**src/rtl/muldiv_unit.sv**
```systemverilog
// muldiv_unit: 32-step radix-2 multiply/divide FSM; define MULDIV_FAST_MUL_EN for a single-cycle multiply
package selector;
  typedef enum logic [2:0] {
    MULDIV_MULT,
    MULDIV_MULTU,
    MULDIV_DIV,
    MULDIV_DIVU,
    MULDIV_NCARE
  } muldiv_funct_t;
endpackage

module muldiv_unit
  import selector::*;
(
  input  logic          clk,
  input  logic          reset_n,
  input  logic          start,
  input  logic          flush,
  input  muldiv_funct_t muldiv_funct,
  input  logic [31:0]   a,
  input  logic [31:0]   b,
  output logic          busy,
  output logic          done,
  output logic [31:0]   hi,
  output logic [31:0]   lo
);
  typedef enum logic [1:0] {IDLE, CALC, FINISH} state_t;

  state_t        state_q;
  muldiv_funct_t funct_q;
  logic [31:0]   a_q, b_q, hi_q, lo_q;
  logic [63:0]   acc_q, acc_d;
  logic [4:0]    cnt_q;
  logic          done_q;
  logic          in_signed, is_signed, is_mul, neg, fast_go, ge;
  logic [31:0]   a_in_mag, b_mag, div_rem, quo, rem, res_hi, res_lo;
  logic [32:0]   add_sum, div_sh;
  logic [63:0]   prod;

  assign busy = state_q != IDLE;
  assign done = done_q;
  assign hi   = hi_q;
  assign lo   = lo_q;

  // operation decode and operand magnitudes for the signed ops
  always_comb begin
    in_signed = muldiv_funct == MULDIV_MULT || muldiv_funct == MULDIV_DIV;
    is_signed = funct_q == MULDIV_MULT || funct_q == MULDIV_DIV;
    is_mul    = funct_q == MULDIV_MULT || funct_q == MULDIV_MULTU;
    a_in_mag  = in_signed && a[31] ? -a : a;
    b_mag     = is_signed && b_q[31] ? -b_q : b_q;
    neg       = is_signed && (a_q[31] ^ b_q[31]);
  end

  // one radix-2 iteration: shift-add multiply, restoring shift-subtract divide
  always_comb begin
    add_sum = {1'b0, acc_q[63:32]} + (acc_q[0] ? {1'b0, b_mag} : 33'd0);
    div_sh  = {acc_q[63:32], acc_q[31]};
    ge      = div_sh >= {1'b0, b_mag};
    div_rem = div_sh[31:0] - b_mag;
    acc_d   = is_mul ? {add_sum, acc_q[31:1]}
            : ge     ? {div_rem, acc_q[30:0], 1'b1}
            :          {div_sh[31:0], acc_q[30:0], 1'b0};
  end

`ifdef MULDIV_FAST_MUL_EN
  assign fast_go = muldiv_funct == MULDIV_MULT || muldiv_funct == MULDIV_MULTU;
  assign prod    = is_signed ? {{32{a_q[31]}}, a_q} * {{32{b_q[31]}}, b_q}
                             : {32'd0, a_q} * {32'd0, b_q};
`else
  assign fast_go = 1'b0;
  assign prod    = neg ? -acc_q : acc_q;
`endif

  // sign correction and divide-by-zero override applied in FINISH
  always_comb begin
    quo    = acc_q[31:0];
    rem    = acc_q[63:32];
    res_lo = is_mul ? prod[31:0]  : b_q == 32'd0 ? 32'hFFFF_FFFF : neg ? -quo : quo;
    res_hi = is_mul ? prod[63:32] : b_q == 32'd0 ? a_q : is_signed && a_q[31] ? -rem : rem;
  end

  // control FSM with registered done and hi/lo; flush always returns to IDLE
  always_ff @(posedge clk or negedge reset_n)
    if (!reset_n) begin
      state_q <= IDLE;
      funct_q <= MULDIV_NCARE;
      a_q     <= '0;
      b_q     <= '0;
      acc_q   <= '0;
      cnt_q   <= '0;
      hi_q    <= '0;
      lo_q    <= '0;
      done_q  <= 1'b0;
    end else begin
      done_q <= 1'b0;
      if (flush) state_q <= IDLE;
      else
        case (state_q)
          IDLE:
            if (start && muldiv_funct != MULDIV_NCARE) begin
              funct_q <= muldiv_funct;
              a_q     <= a;
              b_q     <= b;
              acc_q   <= {32'd0, a_in_mag};
              cnt_q   <= 5'd31;
              state_q <= fast_go ? FINISH : CALC;
            end
          CALC: begin
            acc_q <= acc_d;
            cnt_q <= cnt_q - 5'd1;
            if (cnt_q == 5'd0) state_q <= FINISH;
          end
          FINISH: begin
            hi_q    <= res_hi;
            lo_q    <= res_lo;
            done_q  <= 1'b1;
            state_q <= IDLE;
          end
          default: state_q <= IDLE;
        endcase
    end
endmodule

```
**config.mk**
```make
export PLATFORM = ihp-sg13g2
export DESIGN_NAME = muldiv_unit
export DESIGN_NICKNAME = d
export VERILOG_FILES = /design/src/rtl/muldiv_unit.sv
export SDC_FILE = /design/constraint.sdc
export NUM_CORES = 1
export LEC_CHECK = 0
export ABC_AREA = 1
export BUFFER_PORTS_ARGS = -buffer_cell sg13g2_buf_2
export CAP_MARGIN = 0
export CELL_PAD_IN_SITES_DETAIL_PLACEMENT = 0
export CELL_PAD_IN_SITES_GLOBAL_PLACEMENT = 1
export CORE_MARGIN = 25
export CORE_UTILIZATION = 48
export CTS_BUF_LIST = sg13g2_buf_8
export DETAILED_ROUTE_END_ITERATION = 8
export PLACE_DENSITY = 0.83
export SYNTH_ARGS = -nofsm -noshare
export SYNTH_HDL_FRONTEND = slang
export SYNTH_SLANG_ARGS = --single-unit
```
**constraint.sdc**
```tcl
create_clock -name clk -period 4.5 [get_ports clk]
set_input_delay 0.675 -clock clk [delete_from_list [all_inputs] [get_ports clk]]
set_output_delay 0.675 -clock clk [all_outputs]
set_load 0.01 [all_outputs]
```
# Word-level counts from Yosys, hierarchy flattened
# Index checks and enable logic that the tools add are counted.
# word_totals
ff_bits,203
in_bits,71
output_inout_bits,66
# op_classes
addsub,8
order_cmp,1
eq_ne,9
mux,22
n_bitwise,2
reduce_logical,19
# op_table
op,count
two-way mux 32 bit,9
two-way mux 64 bit,4
negation 32 bit,4
one-hot mux 64 bit (2 select lines),1
negation 64 bit,1
adder 32 x 32 -> 33 bit,1
>= comparator 33 x 32 -> 1 bit,1
logical NOT 32 bit,1
subtractor 32 bit,1
one-hot mux 5 bit (2 select lines),1
!= test 3 bit (second input constant),3
== test 3 x 2 -> 1 bit (second input constant),2
logical NOT 3 bit,2
two-way mux 2 bit,3
AND reduction 3 bit,2
logical AND 1 bit,5
logical NOT 5 bit,1
two-way mux 5 bit,1
subtractor 5 x 1 -> 5 bit (second input constant),1
one-hot mux 2 bit (2 select lines),1
AND reduction 2 bit,2
nonzero test 2 bit,2
== test 3 x 1 -> 1 bit (second input constant),1
logical OR 1 bit,3
other kinds (7),8

# Depth between registers and ports, before layout
# Gate-level depths: netlist (run 1).
# logic_depth
ltp_word,8
depth_mapped,48

# Least setup slack after synthesis (run 1)
# No wires, ideal clock.
# synth_path
path_kind,input to register
startpoint,in a[2]
endpoint,reg acc_q[29]
setup_time_ns,0.128
t_arrival_ns,3.308
t_required_ns,4.372
setup_slack_ns,1.064
stages,43
path_buffers,0
path_cell_list,inv_1 -> nand3_1 -> nand2b_1 -> nor2_1 -> inv_2 -> nor2_2 -> inv_2 -> nor2_2 -> nand3_1 -> nor2_1 -> inv_1 -> nor2_1 -> inv_1 -> nor2_2 -> nand2_1 -> nor2_2 -> inv_1 -> nor2_2 -> (+7 left out) -> nor2_2 -> inv_1 -> nor2_2 -> inv_1 -> nor2_2 -> nand2_1 -> nor2_2 -> inv_1 -> nor2_2 -> inv_2 -> nor2_2 -> inv_1 -> nor2_1 -> nand2_2 -> o21ai_1 -> a21oi_1 -> o21ai_1 -> a22oi_1
# synth_between
elab_chain_cells,4
# synth_lines
element,line,source
start: declaration,20,"input logic [31:0] a,"
negation 32 bit,50,a_in_mag = in_signed && a[31] ? -a : a;
two-way mux 32 bit,50,
two-way mux 64 bit,101,if (start && muldiv_funct != MULDIV_NCARE) begin
one-hot mux 64 bit (2 select lines),99,case (state_q)
end signal: assignment,105,"acc_q <= {32'd0, a_in_mag};"
end: declaration,32,"logic [63:0] acc_q, acc_d;"
# No other way between the ends. The select of a mux whose other input is x is not followed.
# A chain may end at the register's enable or synchronous reset.

# Worst setup path in the final report (run 1)
# layout_path
startpoint,reg acc_q[0]
endpoint,reg hi_q[29] (netlist: hi[29])
# layout_between
elab_chain_cells,3
# layout_lines
element,line,source
negation 64 bit,72,assign prod = neg ? -acc_q : acc_q;
two-way mux 64 bit,72,
two-way mux 32 bit,80,res_hi = is_mul ? prod[63:32] : b_q == 32'd0 ? a_q : is_signed && a_q[31] ? -rem : rem;
end signal: assignment,115,hi_q <= res_hi;
end: declaration,31,"logic [31:0] a_q, b_q, hi_q, lo_q;"
# No other way between the ends.

==> results.rst, run 1 <==
.. list-table::
   :header-rows: 1

   * - Metric
     - Value
   * - Pins over their fanout limit
     - 0
   * - Vias after detailed routing
     - 15396
   * - Weighted congestion reported at the end of routability-driven placement
     - 0.525
   * - Power density cells
     - 300 nW/um^2
   * - Pin count of the biggest net entering global routing
     - 9
   * - Initial antenna violation count
     - 0
   * - Post-route DRC
     - 0
   * - Die footprint
     - 85100 sq um
   * - Number of violations of the max-capacitance limit
     - 0
   * - Number of cells traversed by the worst hold path
     - 2
   * - Post-Place Setup Slack
     - 0.317 ns
   * - Largest clock skew in the final design
     - 0.0173 ns
   * - Total overflow reported by the global router
     - 0
   * - Post-Synthesis Cells
     - 2302
   * - Pre-antenna DRT Iters
     - 5
   * - Minimum period implied by the final worst setup slack
     - 4.03 ns
   * - Remaining antenna violation count after routing
     - 0
   * - Post-CTS clock slew at the launch and capture registers of the worst setup and hold paths
     - 0.04 ns
   * - Root buffer selected by CTS
     - buf_8
   * - IO Count
     - 137
   * - Worst path slowest cell
     - dfrbpq_1
   * - H-tree depth
     - 2
   * - Worst path arrival time
     - 4.20 ns
   * - Sequential share of the synthesized area
     - 35.5%
   * - Hold Path Origin
     - a_q[5]
   * - Inserted tap cell count
     - 0
   * - Part of the total power dissipated in combinational logic
     - 46.3%
   * - Placeable core area
     - 57400 sq um
   * - Worst ir drop on vdd
     - 8.28 mV
   * - Initial core utilization
     - 48.9%
   * - Setup slack after layout
     - 0.475 ns
   * - Top-area cell type share of the netlist area
     - 35.5%
   * - Number of inserted filler cells in the final layout
     - 3507
   * - Endpoint of the worst hold path
     - a_q[5]
   * - Yosys synthesis warning count
     - 1
   * - Avg Synthesized Cell Area
     - 12.2 sq um
   * - Combined flip-flop and latch cell area
     - 9940 sq um
   * - Capturing element type of the critical path
     - flop
   * - Period Utilization, post-route
     - 89.5%
   * - Leading post-synthesis cells by cell area
     - dfrbpq_1, nand2_1, nor2_1
   * - Switching power of the nets
     - 3.58 mW
   * - DRT Wirelength
     - 66400 um
   * - Highest clock rate
     - 0.248 GHz
   * - Internal Power
     - 5.45 mW
   * - Dpl cell area
     - 29200 sq um
   * - Number of sinks handled by clock tree synthesis
     - 203
   * - Inserted Clock Buffers
     - 31
   * - Clock share of power
     - 11.4%
   * - Area of the mapped netlist
     - 28000 sq um
   * - Synth-to-Final Area Change
     - 7.49%
   * - Overall Global Routing Usage
     - 10.0%
   * - FF+latch count, synth
     - 203
   * - Measured slew at the worst slew-check pin
     - 0.576 ns
   * - CP Max Fanout
     - 8
   * - Vertical die dimension
     - 292 um
   * - Number of failing hold endpoints at the final stage
     - 0
   * - Cell row count
     - 63
   * - Area leader, netlist
     - dfrbpq_1
   * - IO Port Bufs
     - 136
   * - Required time at the worst-slack endpoint
     - 4.68 ns
   * - Switching power share of the total
     - 39.7%
   * - Nets in the synthesized netlist
     - 2373
   * - Post-DP HPWL
     - 54400 um
   * - Max Transition Viols Final
     - 0
   * - Hold Crit Class
     - reg2reg
   * - Non-Filler Instances
     - 2508
   * - Most used DFF post-synth
     - dfrbpq_1
   * - Terminus of the critical flop-to-flop path
     - hi[29]
   * - Clock tree from TritonCTS
     - done
   * - Count of routing violations after the opening detailed-route iteration
     - 818
   * - Number of distinct standard cells referenced by the synthesized netlist
     - 36
   * - Number of vias per cell
     - 6.14
   * - Slew margin rel.
     - 77.0%
   * - Total negative setup slack
     - 0 ns
   * - Routed wire per std cell
     - 26.5 um
   * - Critical path launch point type
     - flop
   * - Worst-case clock buffer depth
     - 3
   * - Worst R2R Start
     - acc_q[0]
   * - First-pass GRT wire length
     - 102000 um
   * - Leak pwr
     - 1810 nW
   * - Die Span X
     - 292 um
   * - Depth of the worst register-to-register path
     - 33
   * - Register share of total power
     - 42.2%
   * - Setup Viol. Count Final
     - 0
   * - Flop2flop setup slack
     - 0.47 ns
   * - Final antenna diode count
     - 0
   * - Skew-Pair Late Insertion Delay
     - 0.29 ns
   * - Fraction of layout cells with a size suffix above 1
     - 10.6%
   * - Status
     - complete, no violations
   * - Peak per-stage delay on the critical path
     - 0.28 ns
   * - Number of cells in the design after placement
     - 2462
   * - Pwr Total
     - 9.03 mW
   * - Nets
     - 2575
   * - Via count of the first global-routing pass
     - 15341
   * - Design area
     - 30100 sq um
   * - Area occupied by multi-input gates
     - 15100 sq um
   * - Critical path class
     - reg2reg
[flip-flops by register name, indices dropped and copies added (netlist names)]
register and flops:
a_q 32, acc_q 64, b_q 32, cnt_q 5, done 1, funct_q 3
hi 32, lo 32, state_q 2
[per-layer routing]
metal	routed length (um)	part of all wire (%)	global-route usage [%]	up-vias
Metal1	-	-	-	8003
Metal2	33300	50	23.8	7018
Metal3	30800	46	17.0	367
Metal4	2320	3.5	0	8
Metal5	99	0.15	0	-
[layout by cell type, fill, tap and decap left out, drive strengths merged, types with 19 or more instances in the layout]
master  count
nor2      304
nor2b      31
nand2b     40
nand2     394
xnor2     108
a22oi      96
buf       355
dfrbpq    203
xor2       19
a21oi     192
nand3     126
inv       308
nor3       44
o21ai     216
[worst max-delay path: cells and delay by family, from the launching register on]
family / cells / cell delay [ns]
buffers and inverters: 5 / 0.25
AO/OA/AOI/OAI: 5 / 0.51
flip-flops: 1 / 0.28
AND/OR/NAND/NOR: 23 / 2.89
[cell usage after synthesis, drive strengths merged, types with 31 or more instances]
library cell,number
a21oi,192
a22oi,96
buf,153
dfrbpq,203
inv,304
nand2,394
nand2b,40
nand3,126
nor2,304
nor2b,31
nor3,44
o21ai,216
xnor2,108
[kinds of logic after synthesis]
logic type / count (synthesis) / synth area share (%)
buf+inv: 457 / 10.8
mux: 13 / 0.841
simple gates: 980 / 28.5
xor+xnor: 127 / 6.58
compound gates: 522 / 17.8
flops: 203 / 35.5
[stage by stage]
step	util, %	hold WS, ns
final	52.5	0.294
after global routing	52.5	0.306
after CTS	52.4	0.295
after detailed placement	51.0	0.285
after global placement	51.0	0.281
after floorplan	-	0.266
[power by group through the flow]
stage          sequential, mW  combinational (mW)  clock [mW]
3_3_place_gp             3.82                4.07           0
3_5_place_dp             3.83                4.11           0
5_1_grt                  3.88                4.68        1.11
4_1_cts                  3.82                4.14        1.04
2_1_floorplan            3.62                3.18           0
6_report                 3.82                4.18        1.03
[how the worst max path moves through the flow]
stage | from | endpoint | slack (ns)
floorplan | a[2] | acc_q[29] | 1.06
global placement | b_q[1] | acc_q[49] | 0.39
detailed placement | b_q[1] | acc_q[49] | 0.32
CTS | b_q[1] | acc_q[49] | 0.28
global route | b_q[1] | acc_q[34] | -0.002
finish | acc_q[0] | hi[29] | 0.47
[cell type report]
class	instances	share of cell area [%]
clock buffer	33	2.58
clock inverter	4	0.0783
inverter	304	5.72
multi-input combinational	1642	50.0
sequential	203	33.0
timing repair buffer	322	8.64
[what timing repair did]
item / in CTS / in global routing
endpoints found under the setup margin: 0 / 26
gates resized for setup: 0 / 1
hold buffers: 0 / 0
setup buffers: 0 / 9
Note: power is estimated with default switching activity, not from simulation.
==> run 2: changes to the inputs <==
CAP_MARGIN = unset   (was 0)
CORE_ASPECT_RATIO = 0.7   (was unset)
TNS_END_PERCENT = 10   (was unset)
==> run 2 against run 1 <==
  * Critical path depth rose by 5
  * Die area is 0.45% higher
  * Power rose by 0.58%
  * Global-route usage decreased by 0.096 points
  * Via count decreased by 0.75%
  * Hold slack worse by 0.0021 ns
  * Non-clock buffer count is the same
  * Clock power about the same
  * Critical path type unchanged
  * Largest cell class unchanged
  * Highest routed layer unchanged
==> results.rst, run 2 (synthesized netlist as in run 1, its figures left out) <==
.. list-table::
   :header-rows: 1

   * - Metric
     - Value
   * - Leading cell type in the layout, fill and taps excluded
     - nand2_1 (unchanged)
   * - Number of cells traversed by the worst hold path
     - 2 (unchanged)
   * - Global Route Metal4 Usage
     - 0.133% (was 0%)
   * - Most numerous cell on the critical path
     - nand2_1
   * - Remaining antenna violation count after routing
     - 0 (unchanged)
   * - Weighted congestion reported at the end of routability-driven placement
     - 0.507 (was 0.525)
   * - Initial antenna violation count
     - 0 (unchanged)
   * - Routed wire per std cell
     - 26.3 um (was 26.5 um)
   * - Most frequent cells in the layout
     - nand2_1, inv_1, nor2_1 (unchanged)
   * - Max Transition Viols Final
     - 0 (unchanged)
   * - Vertical die dimension
     - 252 um (was 292 um)
   * - Inserted Clock Buffers
     - 31 (unchanged)
   * - IO Count
     - 137 (unchanged)
   * - Total overflow reported by the global router
     - 0 (unchanged)
   * - Count of routing violations after the opening detailed-route iteration
     - 776 (was 818)
   * - Worst-case clock buffer depth
     - 3 (unchanged)
   * - Clock tree from TritonCTS
     - done (unchanged)
   * - Worst path arrival time
     - 4.14 ns (was 4.20 ns)
   * - Pin count of the biggest net entering global routing
     - 9 (unchanged)
   * - RSZ-0062 raised after global routing
     - yes
   * - Initial core utilization
     - 48.6% (was 48.9%)
   * - Synth-to-Final Area Change
     - 7.64% (was 7.49%)
   * - Number of failing hold endpoints at the final stage
     - 0 (unchanged)
   * - Required time at the worst-slack endpoint
     - 4.68 ns (about the same)
   * - Hold Crit Class
     - reg2reg (unchanged)
   * - Worst path slowest cell
     - dfrbpq_1 (unchanged)
   * - Number of violations of the max-capacitance limit
     - 0 (unchanged)
   * - Pins over their fanout limit
     - 0 (unchanged)
   * - Largest register by flop count
     - acc_q (unchanged)
   * - Die footprint
     - 85500 sq um (was 85100 sq um)
   * - Design area
     - 30200 sq um (was 30100 sq um)
   * - Skew-Pair Late Insertion Delay
     - 0.29 ns (about the same)
   * - Peak per-stage delay on the critical path
     - 0.27 ns (was 0.28 ns)
   * - Setup Viol. Count Final
     - 0 (unchanged)
   * - Pre-antenna DRT Iters
     - 5 (unchanged)
   * - First-pass GRT wire length
     - 104000 um (was 102000 um)
   * - Minimum period implied by the final worst setup slack
     - 3.96 ns (was 4.03 ns)
   * - Largest clock skew in the final design
     - 0.0126 ns (was 0.0173 ns)
   * - Post-CTS clock slew at the launch and capture registers of the worst setup and hold paths
     - 0.04 ns (about the same)
   * - Depth of the worst register-to-register path
     - 38 (was 33)
   * - Root buffer selected by CTS
     - buf_8 (unchanged)
   * - Vias after detailed routing
     - 15281 (was 15396)
   * - Metal2 usage
     - 21.6% (was 23.8%)
   * - Die Span X
     - 339 um (was 292 um)
   * - Number of sinks handled by clock tree synthesis
     - 203 (unchanged)
   * - Period Utilization, post-route
     - 87.9% (was 89.5%)
   * - Capturing element type of the critical path
     - flop (unchanged)
   * - Number of vias per cell
     - 6.10 (was 6.14)
   * - Cell row count
     - 53 (was 63)
   * - Final antenna diode count
     - 0 (unchanged)
   * - Status
     - complete, no violations (unchanged)
   * - Dpl cell area
     - 29300 sq um (was 29200 sq um)
   * - Highest clock rate
     - 0.253 GHz (was 0.248 GHz)
   * - Overall Global Routing Usage
     - 9.94% (was 10.0%)
   * - Via count of the first global-routing pass
     - 15911 (was 15341)
   * - Leak pwr
     - 1830 nW (was 1810 nW)
   * - Fraction of layout cells with a size suffix above 1
     - 10.9% (was 10.6%)
   * - Non-Filler Instances
     - 2507 (was 2508)
   * - Critical path class
     - reg2reg (unchanged)
   * - CP Max Fanout
     - 7 (was 8)
   * - Placeable core area
     - 57700 sq um (was 57400 sq um)
   * - Post-DP HPWL
     - 54100 um (was 54400 um)
   * - GRT busiest layer
     - Metal2 (unchanged)
   * - Inserted tap cell count
     - 0 (unchanged)
   * - Nets
     - 2575 (unchanged)
   * - H-tree depth
     - 2 (unchanged)
   * - Number of cells in the design after placement
     - 2465 (was 2462)
   * - Max reg flops
     - 64 (unchanged)
   * - Global-route Metal3 utilization
     - 18.2% (was 17.0%)
   * - Worst ir drop on vdd
     - 9.23 mV (was 8.28 mV)
   * - Critical path launch point type
     - flop (unchanged)
   * - Measured slew at the worst slew-check pin
     - 0.548 ns (was 0.576 ns)
   * - Post-route DRC
     - 0 (unchanged)
   * - Slew margin rel.
     - 78.1% (was 77.0%)
   * - DRT Wirelength
     - 65900 um (was 66400 um)
   * - IO Port Bufs
     - 136 (unchanged)
   * - Power density cells
     - 301 nW/um^2 (was 300 nW/um^2)
## run 2: changes by cell type in the layout (fill, tap and decap cells not counted)
cell     delta
buf_8       +1
inv_2       -1
nand2_2     +1
buf_2       +2
buf_4       +3
nor2_2      +1
inv_1       -1
nand2_1     -1
buf_1       -5
nor2_1      -1
## run 2: cell type report
cell class | count | area [sq um]
Fill cell | 3555 | 27500
Multi-Input combinational cell | 1642 | 15100
Sequential cell | 203 | 9940
Timing Repair Buffer | 322 | 2630
Inverter | 304 | 1720
Clock buffer | 34 | 802
Clock inverter | 2 | 10.9
## run 2: routing by layer
metal | vias up | wire, um
Metal5 | - | 4
Metal4 | 2 | 1550
Metal3 | 272 | 33100
Metal1 | 8001 | -
Metal2 | 7006 | 31300
## run 2: power breakdown
part / internal (mW) / total, mW / switching, mW
Combinational: 1.55 / 4.24 / 2.69
Clock: 0.558 / 1.06 / 0.499
Sequential: 3.37 / 3.79 / 0.421
## run 2: through the flow
step	TNS, ns	hold WS, ns	power [mW]	util, %	setup WS, ns
CTS	0	0.295	9.02	52.1	0.266
floorplan	0	0.266	6.80	-	1.06
global route	-0.166	0.311	9.76	52.3	-0.0363
detailed placement	0	0.284	7.96	50.7	0.319
global placement	0	0.283	7.92	50.7	0.398
finish	0	0.292	9.08	52.3	0.543
## run 2: what timing repair did
action | in CTS | in global routing
hold buffers | 0 | 0
resized for setup | 0 | 10
endpoints found under the setup margin | 0 | 39
setup buffers | 0 | 6
## run 2: worst max-delay path, delay by kind of cell (launching register included)
kind	cells	cell delay, ns
compound gates	1	0.19
simple gates	34	2.97
buf+inv	3	0.41
flops	1	0.27
## run 2: path summary, 6_finish.rpt
kind	start	to	slack [ns]
min in group asynchronous	reset_n	funct_q[0]	0.70
min	a_q[20]	a_q[20]	0.29
max in group asynchronous	reset_n	acc_q[25]	2.72
min reg2reg	a_q[20]	a_q[20]	0.29
max reg2reg	acc_q[0]	acc_q[63]	0.54
max	acc_q[0]	acc_q[63]	0.54
